==> src/rtl/microwave_timer_pkg.sv <==
// -----------------------------------------------------------------------------
// microwave_timer_pkg
//   Shared types and constants for the microwave timer controller.
//   - state_t    : controller FSM encoding (also exported on the debug port)
//   - BCD_W      : width of one BCD digit
//   - TIME_W     : width of the {min, sec_tens, sec_ones} time word
//   - QUICK_ADD  : 0:30, loaded or added by the quick-start feature
//   - MAX_TIME   : 9:59, the largest time the counter chain can hold
//   - bcd_dec    : one-second decrement of a time word (mod-6 tens digit)
//   - bcd_add_sat: time-word addition, saturating at MAX_TIME
// -----------------------------------------------------------------------------
package microwave_timer_pkg;

    localparam int BCD_W  = 4;
    localparam int TIME_W = 3 * BCD_W;

    typedef enum logic [2:0] {
        ST_IDLE   = 3'd0,
        ST_LOAD   = 3'd1,
        ST_RUN    = 3'd2,
        ST_PAUSE  = 3'd3,
        ST_DONE   = 3'd4,
        ST_CANCEL = 3'd5
    } state_t;

    localparam logic [TIME_W-1:0] QUICK_ADD = {4'd0, 4'd3, 4'd0};
    localparam logic [TIME_W-1:0] MAX_TIME  = {4'd9, 4'd5, 4'd9};

    // Decrement by one second; zero stays at zero (the chain never wraps).
    function automatic logic [TIME_W-1:0] bcd_dec(input logic [TIME_W-1:0] t);
        logic [3:0] m;
        logic [3:0] s10;
        logic [3:0] s1;
        m   = t[11:8];
        s10 = t[7:4];
        s1  = t[3:0];
        if (t == '0) begin
            return '0;
        end
        if (s1 != 4'd0) begin
            s1 = s1 - 4'd1;
        end else begin
            s1 = 4'd9;
            if (s10 != 4'd0) begin
                s10 = s10 - 4'd1;
            end else begin
                s10 = 4'd5;
                m   = m - 4'd1;
            end
        end
        return {m, s10, s1};
    endfunction

    // Digit-wise BCD add with a mod-6 tens digit; clamps to 9:59 on overflow.
    function automatic logic [TIME_W-1:0] bcd_add_sat(input logic [TIME_W-1:0] a,
                                                      input logic [TIME_W-1:0] b);
        logic [4:0] s1;
        logic [4:0] s10;
        logic [4:0] m;
        s1  = {1'b0, a[3:0]}  + {1'b0, b[3:0]};
        s10 = {1'b0, a[7:4]}  + {1'b0, b[7:4]};
        m   = {1'b0, a[11:8]} + {1'b0, b[11:8]};
        if (s1 > 5'd9) begin
            s1  = s1 - 5'd10;
            s10 = s10 + 5'd1;
        end
        if (s10 > 5'd5) begin
            s10 = s10 - 5'd6;
            m   = m + 5'd1;
        end
        if (m > 5'd9) begin
            return MAX_TIME;
        end
        return {m[3:0], s10[3:0], s1[3:0]};
    endfunction

endpackage

==> src/rtl/button_sync_edge.sv <==
// -----------------------------------------------------------------------------
// button_sync_edge
//   Synchronises an asynchronous active-low pushbutton and emits a one-clock
//   pulse on its press (falling edge). Press-to-pulse-acted-on latency is
//   STAGES+1 clocks. STAGES must be at least 2.
// Ports
//   clock  : system clock
//   clear  : asynchronous active-low reset
//   btn_n  : raw active-low button
//   fall_p : one-cycle pulse, high the cycle after the synchronised press
// -----------------------------------------------------------------------------
module button_sync_edge #(
    parameter int STAGES = 2
) (
    input  logic clock,
    input  logic clear,
    input  logic btn_n,
    output logic fall_p
);

    logic [STAGES-1:0] sync_q;
    logic              prev_q;

    // NOTE: reset the synchroniser to the released (high) level, otherwise the
    // first clock after reset would look like a press.
    always_ff @(posedge clock or negedge clear) begin
        if (!clear) begin
            sync_q <= '1;
            prev_q <= 1'b1;
        end else begin
            // NOTE: non-blocking assignments so every flop samples the
            // pre-edge value and the chain shifts by exactly one stage.
            sync_q <= {sync_q[STAGES-2:0], btn_n};
            prev_q <= sync_q[STAGES-1];
        end
    end

    assign fall_p = prev_q & ~sync_q[STAGES-1];

endmodule

==> src/rtl/microwave_timer_ctrl.sv <==
// -----------------------------------------------------------------------------
// microwave_timer_ctrl
//   Sequencer for the external cascaded BCD down-counter chain
//   {min, sec_tens (mod 6), sec_ones}. Collects keypad digits, loads them into
//   the chain, gates the 1 Hz decrement, handles start/stop/door and drives the
//   magnetron enable and the end-of-cook indicator.
// Optional feature: QUICK_START_EN (macro). When defined, start with an empty
//   entry loads 0:30, and start while running adds 30 s (saturating at 9:59),
//   skipping the next tick. The controller mirrors the running count for this.
//   The quick-start path assumes NDIGITS = 3.
// Ports
//   clock       : system clock, all state on posedge
//   clear       : asynchronous active-low reset
//   tick        : 1 Hz strobe, one clock wide
//   startn      : start button, active-low, asynchronous
//   stopn       : stop/cancel button, active-low, asynchronous
//   door_closed : 1 = door closed
//   key_valid   : key_digit valid strobe
//   key_digit   : BCD keypad digit
//   timer_zero  : AND of all counter zero flags
//   load_data   : digits to the counters {min, sec_tens, sec_ones}
//   loadn       : active-low one-cycle load strobe
//   count_en    : decrement enable to the chain
//   mag_on      : magnetron enable
//   done        : end-of-cook indicator
//   state       : current FSM state
// -----------------------------------------------------------------------------
module microwave_timer_ctrl
    import microwave_timer_pkg::*;
#(
    parameter int NDIGITS     = 3,
    parameter int DONE_HOLD   = 3,
    parameter int SYNC_STAGES = 2
) (
    input  logic                       clock,
    input  logic                       clear,
    input  logic                       tick,
    input  logic                       startn,
    input  logic                       stopn,
    input  logic                       door_closed,
    input  logic                       key_valid,
    input  logic [BCD_W-1:0]           key_digit,
    input  logic                       timer_zero,
    output logic [BCD_W*NDIGITS-1:0]   load_data,
    output logic                       loadn,
    output logic                       count_en,
    output logic                       mag_on,
    output logic                       done,
    output logic [2:0]                 state
);

    localparam int DATA_W = BCD_W * NDIGITS;
    localparam int HOLD_W = (DONE_HOLD > 1) ? $clog2(DONE_HOLD) : 1;

    state_t              cur_state;
    state_t              nxt_state;
    logic [DATA_W-1:0]   data_nxt;
    logic [DATA_W-1:0]   key_shift;
    logic [HOLD_W-1:0]   hold_q;
    logic [HOLD_W-1:0]   hold_nxt;
    logic                start_p;
    logic                stop_p;
    logic                pause_req;

`ifdef QUICK_START_EN
    logic [DATA_W-1:0]   mirror_q;
    logic [DATA_W-1:0]   mirror_nxt;
    logic                skip_q;
    logic                skip_nxt;
`endif

    assign state = cur_state;

    button_sync_edge #(.STAGES(SYNC_STAGES)) u_start_sync (
        .clock  (clock),
        .clear  (clear),
        .btn_n  (startn),
        .fall_p (start_p)
    );

    button_sync_edge #(.STAGES(SYNC_STAGES)) u_stop_sync (
        .clock  (clock),
        .clear  (clear),
        .btn_n  (stopn),
        .fall_p (stop_p)
    );

    // Shift the new digit in from the right; the digit moving into the
    // sec_tens slot is clamped to 5 so the entry is always a valid time.
    always_comb begin
        key_shift = {load_data[DATA_W-BCD_W-1:0], key_digit};
        if (key_shift[2*BCD_W-1:BCD_W] > 4'd5) begin
            key_shift[2*BCD_W-1:BCD_W] = 4'd5;
        end
    end

    // Stop wins over door and start; door opening pauses just like stop.
    assign pause_req = stop_p | ~door_closed;

    // ---------------- state register ----------------
    always_ff @(posedge clock or negedge clear) begin
        if (!clear) begin
            cur_state <= ST_IDLE;
        end else begin
            cur_state <= nxt_state;
        end
    end

    // ---------------- next state / datapath next ----------------
    always_comb begin
        // NOTE: every variable assigned here gets a default first, so no
        // path through the case can leave one unassigned and infer a latch.
        nxt_state = cur_state;
        data_nxt  = load_data;
        hold_nxt  = '0;
`ifdef QUICK_START_EN
        mirror_nxt = mirror_q;
        skip_nxt   = skip_q;
`endif
        unique case (cur_state)
            ST_IDLE: begin
                if (stop_p) begin
                    nxt_state = ST_CANCEL;
                    data_nxt  = '0;
                end else if (start_p && door_closed && load_data != '0) begin
                    nxt_state = ST_LOAD;
`ifdef QUICK_START_EN
                    mirror_nxt = load_data;
                    skip_nxt   = 1'b0;
                end else if (start_p && door_closed) begin
                    nxt_state  = ST_LOAD;
                    data_nxt   = QUICK_ADD;
                    mirror_nxt = QUICK_ADD;
                    skip_nxt   = 1'b0;
`endif
                end else if (key_valid && key_digit <= 4'd9) begin
                    data_nxt = key_shift;
                end
            end
            ST_LOAD: begin
                nxt_state = ST_RUN;
            end
            ST_RUN: begin
`ifdef QUICK_START_EN
                if (count_en) begin
                    mirror_nxt = bcd_dec(mirror_q);
                end
                if (tick) begin
                    skip_nxt = 1'b0;
                end
`endif
                if (pause_req) begin
                    nxt_state = ST_PAUSE;
                end else if (timer_zero) begin
                    nxt_state = ST_DONE;
`ifdef QUICK_START_EN
                end else if (start_p) begin
                    nxt_state  = ST_LOAD;
                    data_nxt   = bcd_add_sat(mirror_q, QUICK_ADD);
                    mirror_nxt = bcd_add_sat(mirror_q, QUICK_ADD);
                    skip_nxt   = 1'b1;
`endif
                end
            end
            ST_PAUSE: begin
                if (stop_p) begin
                    nxt_state = ST_CANCEL;
                    data_nxt  = '0;
                end else if (start_p && door_closed) begin
                    nxt_state = ST_RUN;
                end
            end
            ST_DONE: begin
                hold_nxt = hold_q;
                if (stop_p) begin
                    nxt_state = ST_IDLE;
                end else if (tick) begin
                    if (hold_q == HOLD_W'(DONE_HOLD - 1)) begin
                        nxt_state = ST_IDLE;
                    end else begin
                        hold_nxt = hold_q + 1'b1;
                    end
                end
            end
            ST_CANCEL: begin
                nxt_state = ST_IDLE;
            end
            default: begin
                nxt_state = ST_IDLE;
            end
        endcase
    end

    // ---------------- datapath registers ----------------
    always_ff @(posedge clock or negedge clear) begin
        if (!clear) begin
            load_data <= '0;
            hold_q    <= '0;
`ifdef QUICK_START_EN
            mirror_q  <= '0;
            skip_q    <= 1'b0;
`endif
        end else begin
            load_data <= data_nxt;
            hold_q    <= hold_nxt;
`ifdef QUICK_START_EN
            mirror_q  <= mirror_nxt;
            skip_q    <= skip_nxt;
`endif
        end
    end

    // ---------------- outputs ----------------
    // All outputs decode the registered state, so an asynchronous clear
    // forces them to their idle values without waiting for a clock.
    always_comb begin
        loadn    = 1'b1;
        count_en = 1'b0;
        mag_on   = 1'b0;
        done     = 1'b0;
        unique case (cur_state)
            ST_LOAD, ST_CANCEL: begin
                loadn = 1'b0;
            end
            ST_RUN: begin
                mag_on = 1'b1;
                // Suppressed in the cycle a pause is requested and at zero.
`ifdef QUICK_START_EN
                count_en = tick & ~timer_zero & ~stop_p & door_closed & ~skip_q;
`else
                count_en = tick & ~timer_zero & ~stop_p & door_closed;
`endif
            end
            ST_DONE: begin
                done = 1'b1;
            end
            default: begin
            end
        endcase
    end

endmodule

==> config.mk <==
export PLATFORM = ihp-sg13g2
export DESIGN_NAME = microwave_timer_ctrl
export DESIGN_NICKNAME = d
export VERILOG_FILES = /design/src/rtl/microwave_timer_pkg.sv /design/src/rtl/button_sync_edge.sv /design/src/rtl/microwave_timer_ctrl.sv
export SDC_FILE = /design/constraint.sdc
export NUM_CORES = 1
export LEC_CHECK = 0
export BUFFER_PORTS_ARGS = -buffer_cell sg13g2_buf_2
export CAP_MARGIN = 30
export CORE_UTILIZATION = 35
export CTS_BUF_LIST = sg13g2_buf_8
export DETAILED_ROUTE_END_ITERATION = 10
export PLACE_DENSITY = 0.66
export SLEW_MARGIN = 5
export SYNTH_ARGS = -nofsm -noshare
export SYNTH_HDL_FRONTEND = slang
export SYNTH_SLANG_ARGS = --single-unit
==> constraint.sdc <==
create_clock -name clock -period 2.2 [get_ports clock]
set_input_delay 0.11 -clock clock [delete_from_list [all_inputs] [get_ports clock]]
set_output_delay 0.11 -clock clock [all_outputs]
set_load 0.1 [all_outputs]
Word level (Yosys, flattened, before mapping)

Index checks and enable logic that the tools add are counted.

Logic and storage cells: 72
Flip-flop bits (word level): 23
Output and inout bits: 19
Input bits: 12

Eq/ne operators: 17
$lt $le $gt $ge: 2
Reduce and logical (&&, ||, !) cells: 10
Bitwise operators: 11
Add/subtract/negate cells: 1
Multiplexer cells: 24

Operator list:

| operator                                                                        | count |
|---|---|
| 12-bit 2-to-1 mux                                                               | 4 |
| 3-bit 2-to-1 mux                                                                | 9 |
| 12-bit one-hot mux with 2 select lines                                          | 1 |
| 3-bit inequality test, second input constant                                    | 7 |
| 3-bit one-hot mux with 5 select lines                                           | 1 |
| 12-bit nonzero test                                                             | 1 |
| 2-bit 2-to-1 mux                                                                | 4 |
| 2-bit inequality test, second input constant                                    | 4 |
| 3-bit by 2-bit == test with 1-bit output, second input constant                 | 2 |
| 3-bit == test, second input constant                                            | 2 |
| 1-bit bitwise AND                                                               | 5 |
| 1-bit NOT                                                                       | 5 |
| 5-bit AND reduction                                                             | 1 |
| 4-bit by 3-bit greater-than comparator with 1-bit output, second input constant | 1 |
| 4-bit less-or-equal comparator, second input constant                           | 1 |
| 1-bit 2-to-1 mux                                                                | 4 |
| 4-bit 2-to-1 mux                                                                | 1 |
| 4-bit AND reduction                                                             | 1 |
| 3-bit by 1-bit == test with 1-bit output, second input constant                 | 1 |
| 1-bit logical AND                                                               | 3 |
| 3-bit logical NOT                                                               | 1 |
| 3-bit AND reduction                                                             | 1 |
| 2-bit by 1-bit adder with 2-bit output, second input constant                   | 1 |
| 2-bit == test, second input constant                                            | 1 |
| other kinds (3)                                                                 | 3 |

Longest topological paths before layout

Gate-level depths: netlist of the first run.

Depth after elaboration: 7
Mapped depth: 6
Gate-level depth less buffers: 5

Modules after synthesis

Synthesis of the first run repeated with hierarchy kept, for this count alone.

Cell total of the unflattened synthesis: 107
Area, all modules: 1954.1 um^2

Modules (own cells, without submodules):

| module               | area each (um^2) | times used | cells each | sequential area each (um^2) |
|---|---|---|---|---|
| microwave_timer_ctrl | 1623.9           | 1          | 97         | 734.8 |
| button_sync_edge     | 165.1            | 2          | 5          | 147.0 |

Worst setup path before layout of the first run

OpenSTA, ideal clock, no wires.

Kind: register -> output
Start: register cur_state[1], in the netlist state[1]
End: output count_en
Slack: -335 ps
Data required time: 2090 ps
Path buffers: 0
Cell stages (with the launch flop): 5
Arrival time: 2425 ps
Cells stage by stage: dfrbpq_1 -> inv_1 -> nor3_2 -> nand3_1 -> nor3_1

Cells in the longest elaborated chain, start to end: 2

Ends and longest elaborated chain:

| element                                  | RTL line                    | text |
|---|---|---|
| from (decl)                              | microwave_timer_ctrl.sv:55  | `state_t cur_state;` |
| from (signal assigned)                   | microwave_timer_ctrl.sv:105 | `cur_state <= nxt_state;` |
| 3-bit by 2-bit == test with 1-bit output | microwave_timer_ctrl.sv:221 | `unique case (cur_state)` |
| 1-bit 2-to-1 mux                         | microwave_timer_ctrl.sv:221 |  |
| to (decl)                                | microwave_timer_ctrl.sv:46  | `output logic count_en,` |

No other way between the ends.

Final worst setup path of the first run

Ends and elaborated chain as after synthesis.

==> results.cfg, run 1 <==
[clock_network]
cts_resized = 0
clockBufferDepth = 2
numCtsBuffers = 5
htree_levels = 2
tritoncts = built
ctsRootBufferMaster = buf_8
numClockSinks = 21
clk_latency_ns = 0.14
post-cts-setup-buffers = 0
cts_hold_buf = 0
cts.clk_slew.worst_paths_ns = 0.03

[power]
ir_worst_vdd_mv = 11.7
p_leak_nw = 195
power_density_nw_per_um2 = 728

[global_routing]
grt_use_total = 0.0432
grt_pass1_vias = 927
antenna_found_initial = 0
overflow = 0
grt_pass1_wl_um = 5630
grt_max_degree = 9

[final_layout]
final_nets = 160
drive_gt1_frac = 0.268
syn_to_final_growth_pct = 20.6
fin_cells = 149
fin_util = 0.443
num_antenna_cells = 0

[floorplan]
die_area_um2 = 12000
io_pins = 31
core_um2 = 5310
num_rows = 19
start_util = 0.367
die_w_um = 110
nWellTaps = 0
fp.dieH_um = 110

[sta]
min_period_ns = 1.25
slew_headroom = 0.896
final_max_slew_viol_count = 0
hold_violations = 0
finalSetupTns_ns = 0
worst_slew_pin_slew_ns = 0.261
fmax_mhz = 800
drv_fanout = 0
fin_skew_ns = 0.00144
setup-violations-final = 0
rsz0062_at_grt = no
finalCritPeriodShare = 0.568

[critical_path]
crit_required_ns = 2.09
r2r_cells = 6
timing.reg2reg.setup_slack_ns = 0.96
critPathCapture = count_en
critPathCaptureType = primary output
crit_arrival_ns = 1.14
r2r_start = state[0]
critPathLaunchType = flop
r2r_end = load_data[8]
path_max_fanout = 7
crit_type = flop to primary output
startpoint = state[1]

[detailed_routing]
routedWlPerCell_um = 23.2
antenna_left = 0
drtIter0Drc = 65
drc_errors = 0
routed_wl_um = 3450
vias = 837
routed_via_density = 5.62
dr.pass1.iters = 4

[yosys]
yosys_warnings = 1
synth_cells = 111
syn_avg_cell_area_um2 = 17.6
ys_seq_elements = 21
ys_types = 25
syn_area_um2 = 1950
yosysSeqAreaShare = 0.527

[placement]
gp_congestion = 0.518
dp_hpwl_um = 2740
portBuffers = 28
dp_cells = 141

[run]
drv_cap = 0

[worst_hold_path]
hp-class = primary input to flop

[outcome]
status = complete, no violations
==> synthesized netlist by cell type (all sizes together) <==
library cell | count | area [um2]
a21oi | 9 | 81.6
and2 | 8 | 72.6
and3 | 2 | 25.4
buf | 4 | 38.1
dfrbpq | 21 | 1030
inv | 6 | 32.7
mux2 | 10 | 181
nand2 | 5 | 39.9
nand2b | 2 | 23.6
nand3 | 5 | 45.4
nand3b | 1 | 12.7
nor2 | 9 | 68.9
nor2b | 11 | 99.8
nor3 | 6 | 61.7
nor4 | 2 | 43.5
o21ai | 4 | 36.3
or2 | 4 | 36.3
tielo | 1 | 7.26
xor2 | 1 | 14.5
==> area by class of cell <==
type	instances	area, um2
clock inverter	3	16.3
sequential	21	1030
inverter	6	32.7
clock buffer	5	118
multi-input combinational	79	851
timing repair buffer	33	290
tie	2	14.5
fill	335	2960
==> power breakdown <==
group	total, mW	internal, mW	switching, mW
clock network	0.270	0.171	0.0980
registers	0.707	0.637	0.0700
logic	0.734	0.212	0.522
==> layer usage <==
metal	track usage	routed length (um)	share of wire
Metal5	0	0	0
Metal2	0.110	1850	0.53
Metal4	0.000401	0	0
Metal3	0.0680	1610	0.47
==> layout by cell type, fill, tap and decap left out, drive strengths merged <==
cell type  instances
dfrbpq            21
nand3b             1
and3               2
nor2b             11
nand3              5
nor2               9
inv                9
and2               8
xor2               1
a21oi              9
tielo              2
nand2              5
buf               38
nor3               6
nand2b             2
mux2              10
o21ai              4
nor4               2
or2                4
==> registers in the layout, indices dropped and copies added, names as in the netlist <==
name	count
u_stop_sync.sync_q	2
load_data	10
hold_q	2
u_start_sync.prev_q	1
u_start_sync.sync_q	2
state	3
u_stop_sync.prev_q	1
==> per-stage QoR <==
step / hold slack [ns] / area (um2) / power [mW] / setup slack [ns]
after CTS: 0.0691 / 2350 / 1.73 / 0.948
after global routing: 0.0678 / 2350 / 1.79 / 0.794
after floorplan: 0.161 / 1970 / 1.30 / 0.0660
after detailed placement: 0.186 / 2220 / 1.45 / 0.969
final: 0.0743 / 2350 / 1.71 / 0.951
after global placement: 0.185 / 2220 / 1.44 / 1.01
==> critical path, cell delays in order (launching register included) <==
cell	delay (ns)
dfrbpq_1	0.25
inv_1	0.10
nor3_2	0.13
nand3_1	0.18
nor3_2	0.10
buf_2	0.23
==> worst min path at each step <==
stage	endpoint	slack (ns)	startpoint	depth (start not counted)
4_1_cts	u_stop_sync.sync_q[0]	0.07	stopn	2
6_report	u_stop_sync.sync_q[0]	0.07	stopn	2
3_3_place_gp	u_stop_sync.sync_q[1]	0.19	u_stop_sync.sync_q[0]	0
2_1_floorplan	u_start_sync.sync_q[0]	0.16	startn	1
5_1_grt	u_start_sync.sync_q[0]	0.07	startn	2
3_5_place_dp	u_start_sync.sync_q[1]	0.19	u_start_sync.sync_q[0]	0
==> cells by family (layout without fill, tap and decap cells) <==
logic type             Yosys count  in the layout  synth area share
buffers and inverters           10             47            0.0363
AO/OA/AOI/OAI                   13             13            0.0605
AND/OR/NAND/NOR                 55             55             0.272
XOR/XNOR                         1              1           0.00744
other                            1              2           0.00372
multiplexers                    10             10            0.0930
flip-flops                      21             21             0.527
No activity file was read; power rests on OpenSTA's default activity.
==> run 2: changes to the inputs <==
Settings changed: PLACE_DENSITY 0.66 to 0.68.
Clock period 2.2 ns to 1.1 ns, I/O delays scaled along.
==> results.cfg, run 2 (synthesized netlist as in run 1, its figures left out) <==
[outcome]
status = complete, no violations

[clock_network]
htree_levels = 2
numClockSinks = 21
numCtsBuffers = 5
cts_hold_buf = 0
tritoncts = built
clk_latency_ns = 0.14
clockBufferDepth = 2
cts.clk_slew.worst_paths_ns = 0.03
ctsRootBufferMaster = buf_8

[detailed_routing]
vias = 849
drtIter0Drc = 35
drc_errors = 0
dr.pass1.iters = 4
antenna_left = 0
routedWlPerCell_um = 23.0
routed_wl_um = 3640
routed_via_density = 5.37

[global_routing]
grt_use_total = 0.0444
antenna_found_initial = 0
grt_pass1_wl_um = 5860
grt_max_degree = 9
overflow = 0
grt_pass1_vias = 939

[final_layout]
drive_gt1_frac = 0.361
fin_cells = 158
top_register = load_data
stdcell_area_um2 = 2460
final_common_cell = buf_2
syn_to_final_growth_pct = 26.3
final_cell_mix = 29 x buf_2, 13 x dfrbpq_2, 12 x buf_1
fillers = 331
largest_register_ffs = 10
final_nets = 169
num_antenna_cells = 0

[power]
ir_worst_vdd_mv = 14.5
p_leak_nw = 191
power_density_nw_per_um2 = 1430

[critical_path]
crit_arrival_ns = 1.03
critPathCaptureType = flop
path_max_fanout = 7
r2r_end = load_data[9]
r2r_cells = 6
critPathLaunchType = flop
r2r_start = state[1]
crit_type = flop to flop
timing.reg2reg.setup_slack_ns = 0.1
crit_required_ns = 1.12

[placement]
gp_congestion = 0.505
place_area_um2 = 2280
dp_hpwl_um = 2880
portBuffers = 28
dp_cells = 146

[sta]
slew_headroom = 0.905
final_max_slew_viol_count = 0
hold_violations = 0
setup-violations-final = 0
finalCritPeriodShare = 0.913
fin_skew_ns = 0.00264
rsz0062_at_grt = no
drv_fanout = 0
worst_slew_pin_slew_ns = 0.239
fmax_mhz = 995
min_period_ns = 1.00

[floorplan]
die_w_um = 110
fp.dieH_um = 110
nWellTaps = 0
num_rows = 19
die_area_um2 = 12000
io_pins = 31
core_um2 = 5310
start_util = 0.367

[worst_hold_path]
hold_path_depth = 2
min_from = startn
min_to = u_start_sync.sync_q[0]
hp-class = primary input to flop

[run]
drv_cap = 0
-- run 2: layout make-up --
cell class	count	area, um2	share of cell area
clock inverters	3	16.3	0.00663
inverters	6	34.5	0.0140
multi-input cells	79	855	0.347
flip-flops and latches	21	1050	0.427
repair buffers	42	374	0.152
tie cells	2	14.5	0.00589
clock buffers	5	118	0.0479
-- run 2: critical path: stages, from the launching register on --
cell,delay (ns)
dfrbpq_2,0.22
nand2_2,0.08
nor2_2,0.11
a21oi_1,0.09
nand3_1,0.06
buf_1,0.14
mux2_1,0.19
-- run 2: routing by layer --
layer | wire [um] | vias up | GRT usage
Metal1 | - | 478 | -
Metal2 | 1930 | 361 | 0.110
Metal3 | 1660 | 10 | 0.0725
Metal4 | 45 | 0 | 0
Metal5 | 0 | - | 0
-- run 2: power breakdown --
group / switching [mW] / internal (mW)
logic: 1.07 / 0.468
clock network: 0.197 / 0.343
registers: 0.131 / 1.30
total: 1.40 / 2.12
-- run 2: metrics by stage --
step	power, mW	hold WS (ns)	util	setup TNS (ns)	setup WS, ns
after floorplan	2.64	0.106	-	-1.53	-0.733
after global placement	2.94	0.164	0.430	0	0.111
after detailed placement	2.96	0.164	0.430	0	0.0837
after CTS	3.51	0.0145	0.455	0	0.0234
after global routing	3.67	0.0161	0.464	0	0.00326
final	3.51	0.0183	0.464	0	0.0954
-- run 2: repair_timing --
action                                  4_1_cts  5_1_grt
setup buffers                                 0        4
endpoints found under the setup margin        0       10
resized for setup                             0        3
-- run 2: how the worst max path moves through the flow --
stage	from	to	slack [ns]	cells past startpoint
floorplan	state[1]	count_en	-0.73	4
global placement	u_stop_sync.sync_q[1]	load_data[1]	0.11	5
detailed placement	state[1]	load_data[6]	0.08	6
CTS	state[1]	count_en	0.02	5
global route	load_data[1]	load_data[4]	0.003	6
finish	state[1]	load_data[9]	0.1	6
==> run 3: changes to the inputs <==
Settings changed: CORE_MARGIN from default to 20, CORE_UTILIZATION 35 to 45, PLACE_DENSITY 0.68 to 0.83, SETUP_SLACK_MARGIN from default to 0.4.
==> results.cfg, run 3 (synthesized netlist as in run 1, its figures left out) <==
[clock_network]
clockBufferDepth = 2
numCtsBuffers = 5
tritoncts = built
cts.clk_slew.worst_paths_ns = 0.03
clk_latency_ns = 0.14
numClockSinks = 21
ctsRootBufferMaster = buf_8
cts_hold_buf = 0
htree_levels = 2

[sta]
hold_slack_ns = 0.0180
rsz0062_at_grt = yes
worst_slew_pin_slew_ns = 0.249
drv_fanout = 0
setup-violations-final = 0
fmax_mhz = 920
min_period_ns = 1.09
slew_headroom = 0.901
finalCritPeriodShare = 0.988
fin_skew_ns = 0.00441
hold_violations = 0
final_max_slew_viol_count = 0

[power]
intPower_mw = 2.56
ir_worst_vdd_mv = 24.1
power_density_nw_per_um2 = 1420
power_frac_comb = 0.519
p_sw_mw = 1.60
power_frac_seq = 0.349
p_clk_frac = 0.132
p_sw_frac = 0.385
p_leak_nw = 95.1

[floorplan]
io_pins = 31
num_rows = 16
start_util = 0.494
die_area_um2 = 11200
core_um2 = 3950
die_w_um = 106
fp.dieH_um = 106
nWellTaps = 0

[placement]
portBuffers = 28
gp_congestion = 0.518
dp_hpwl_um = 2860
dp_cells = 143

[final_layout]
top_register = load_data
final_common_cell = buf_2
drive_gt1_frac = 0.466
final_nets = 185
fin_cells = 174
final_cell_mix = 23 x buf_2, 17 x buf_8, 16 x buf_1
syn_to_final_growth_pct = 49.9
largest_register_ffs = 10
num_antenna_cells = 0

[detailed_routing]
vias = 1023
antenna_left = 0
drc_errors = 0
routed-wl-metal4_um = 273
routed_wl_um = 4720
wl_metal3_um = 1890
drtIter0Drc = 63
metal2_length_um = 2560
dr.pass1.iters = 4
routedWlPerCell_um = 27.1
routed_via_density = 5.88

[critical_path]
r2r_start = load_data[10]
critPathLaunchType = flop
cp_common_cell = nand3_1
crit_type = flop to flop
startpoint = load_data[10]
crit_arrival_ns = 1.11
critical_path_buf_inv_count = 1
path_delay_family = simple AND/OR/NAND/NOR gates
path_max_fanout = 3
cp_cell_sequence = nor4_2, nand3_1, nand2b_1, nand3_1, buf_1, mux2_1
slowest_stage = dfrbpq_2
critPathCaptureType = flop
max_stage_delay_ns = 0.19
crit_required_ns = 1.12

[worst_hold_path]
hp-class = primary input to flop
min_from = stopn

[run]
drv_cap = 0

[global_routing]
grt_pass1_vias = 1036
grt_max_degree = 9
overflow = 0
grt_use_total = 0.0572
antenna_found_initial = 0
grt_pass1_wl_um = 6800

[outcome]
status = complete, no violations
run 3: power by group through the flow:
stage / registers [mW] / logic [mW] / clock network, mW
after floorplan: 1.97 / 0.693 / 0
after global placement: 1.45 / 1.50 / 0
after detailed placement: 1.46 / 1.52 / 0
after CTS: 1.43 / 1.75 / 0.554
after global routing: 1.46 / 2.25 / 0.586
final: 1.45 / 2.16 / 0.548
run 3: worst paths after layout:
kind,endpoint,slack [ns],cells after the start
max reg2reg,load_data[10],0.01,6
max in group asynchronous,load_data[9],0.64,2
min in group asynchronous,load_data[3],0.14,1
max,load_data[10],0.01,6
min reg2reg,u_start_sync.sync_q[1],0.19,0
min,u_stop_sync.sync_q[0],0.02,2
run 3: stage by stage:
stage | setup slack (ns) | area [um2] | total power, mW | setup TNS (ns) | utilization
2_1_floorplan | -0.733 | 2020 | 2.66 | -1.53 | -
3_3_place_gp | 0.0884 | 2290 | 2.95 | 0 | 0.580
3_5_place_dp | 0.0917 | 2290 | 2.98 | 0 | 0.580
4_1_cts | 0.102 | 2650 | 3.73 | 0 | 0.670
5_1_grt | -0.0412 | 2920 | 4.30 | -0.291 | 0.740
6_report | 0.0131 | 2920 | 4.16 | 0 | 0.740
run 3: repair_timing:
| item | in CTS | in global routing |
|---|---|---|
| setup buffers | 16 | 7 |
| setup endpoints to repair | 19 | 25 |
| pin swaps | 9 | 7 |
| gates resized for setup | 20 | 30 |
run 3: metal layers:
layer | up-vias | share of wire | GRT usage
Metal1 | 511 | - | -
Metal2 | 470 | 0.54 | 0.159
Metal3 | 42 | 0.40 | 0.0780
Metal4 | 0 | 0.058 | 0.00310
Metal5 | - | 0 | 0
run 3: worst register-to-register path, stage delays in order (launching register included):
cell and delay, ns:
dfrbpq_2 0.19, nor4_2 0.16, nand3_1 0.13, nand2b_1 0.08, nand3_1 0.13, buf_1 0.13
mux2_1 0.14
run 3: area by class of cell:
class / instances / area [um2]
clock buffers: 5 / 118
clock inverters: 3 / 16.3
fillers: 162 / 1030
inverters: 6 / 50.8
multi-input cells: 79 / 900
flip-flops and latches: 21 / 1050
tie cells: 2 / 14.5
repair buffers: 58 / 771
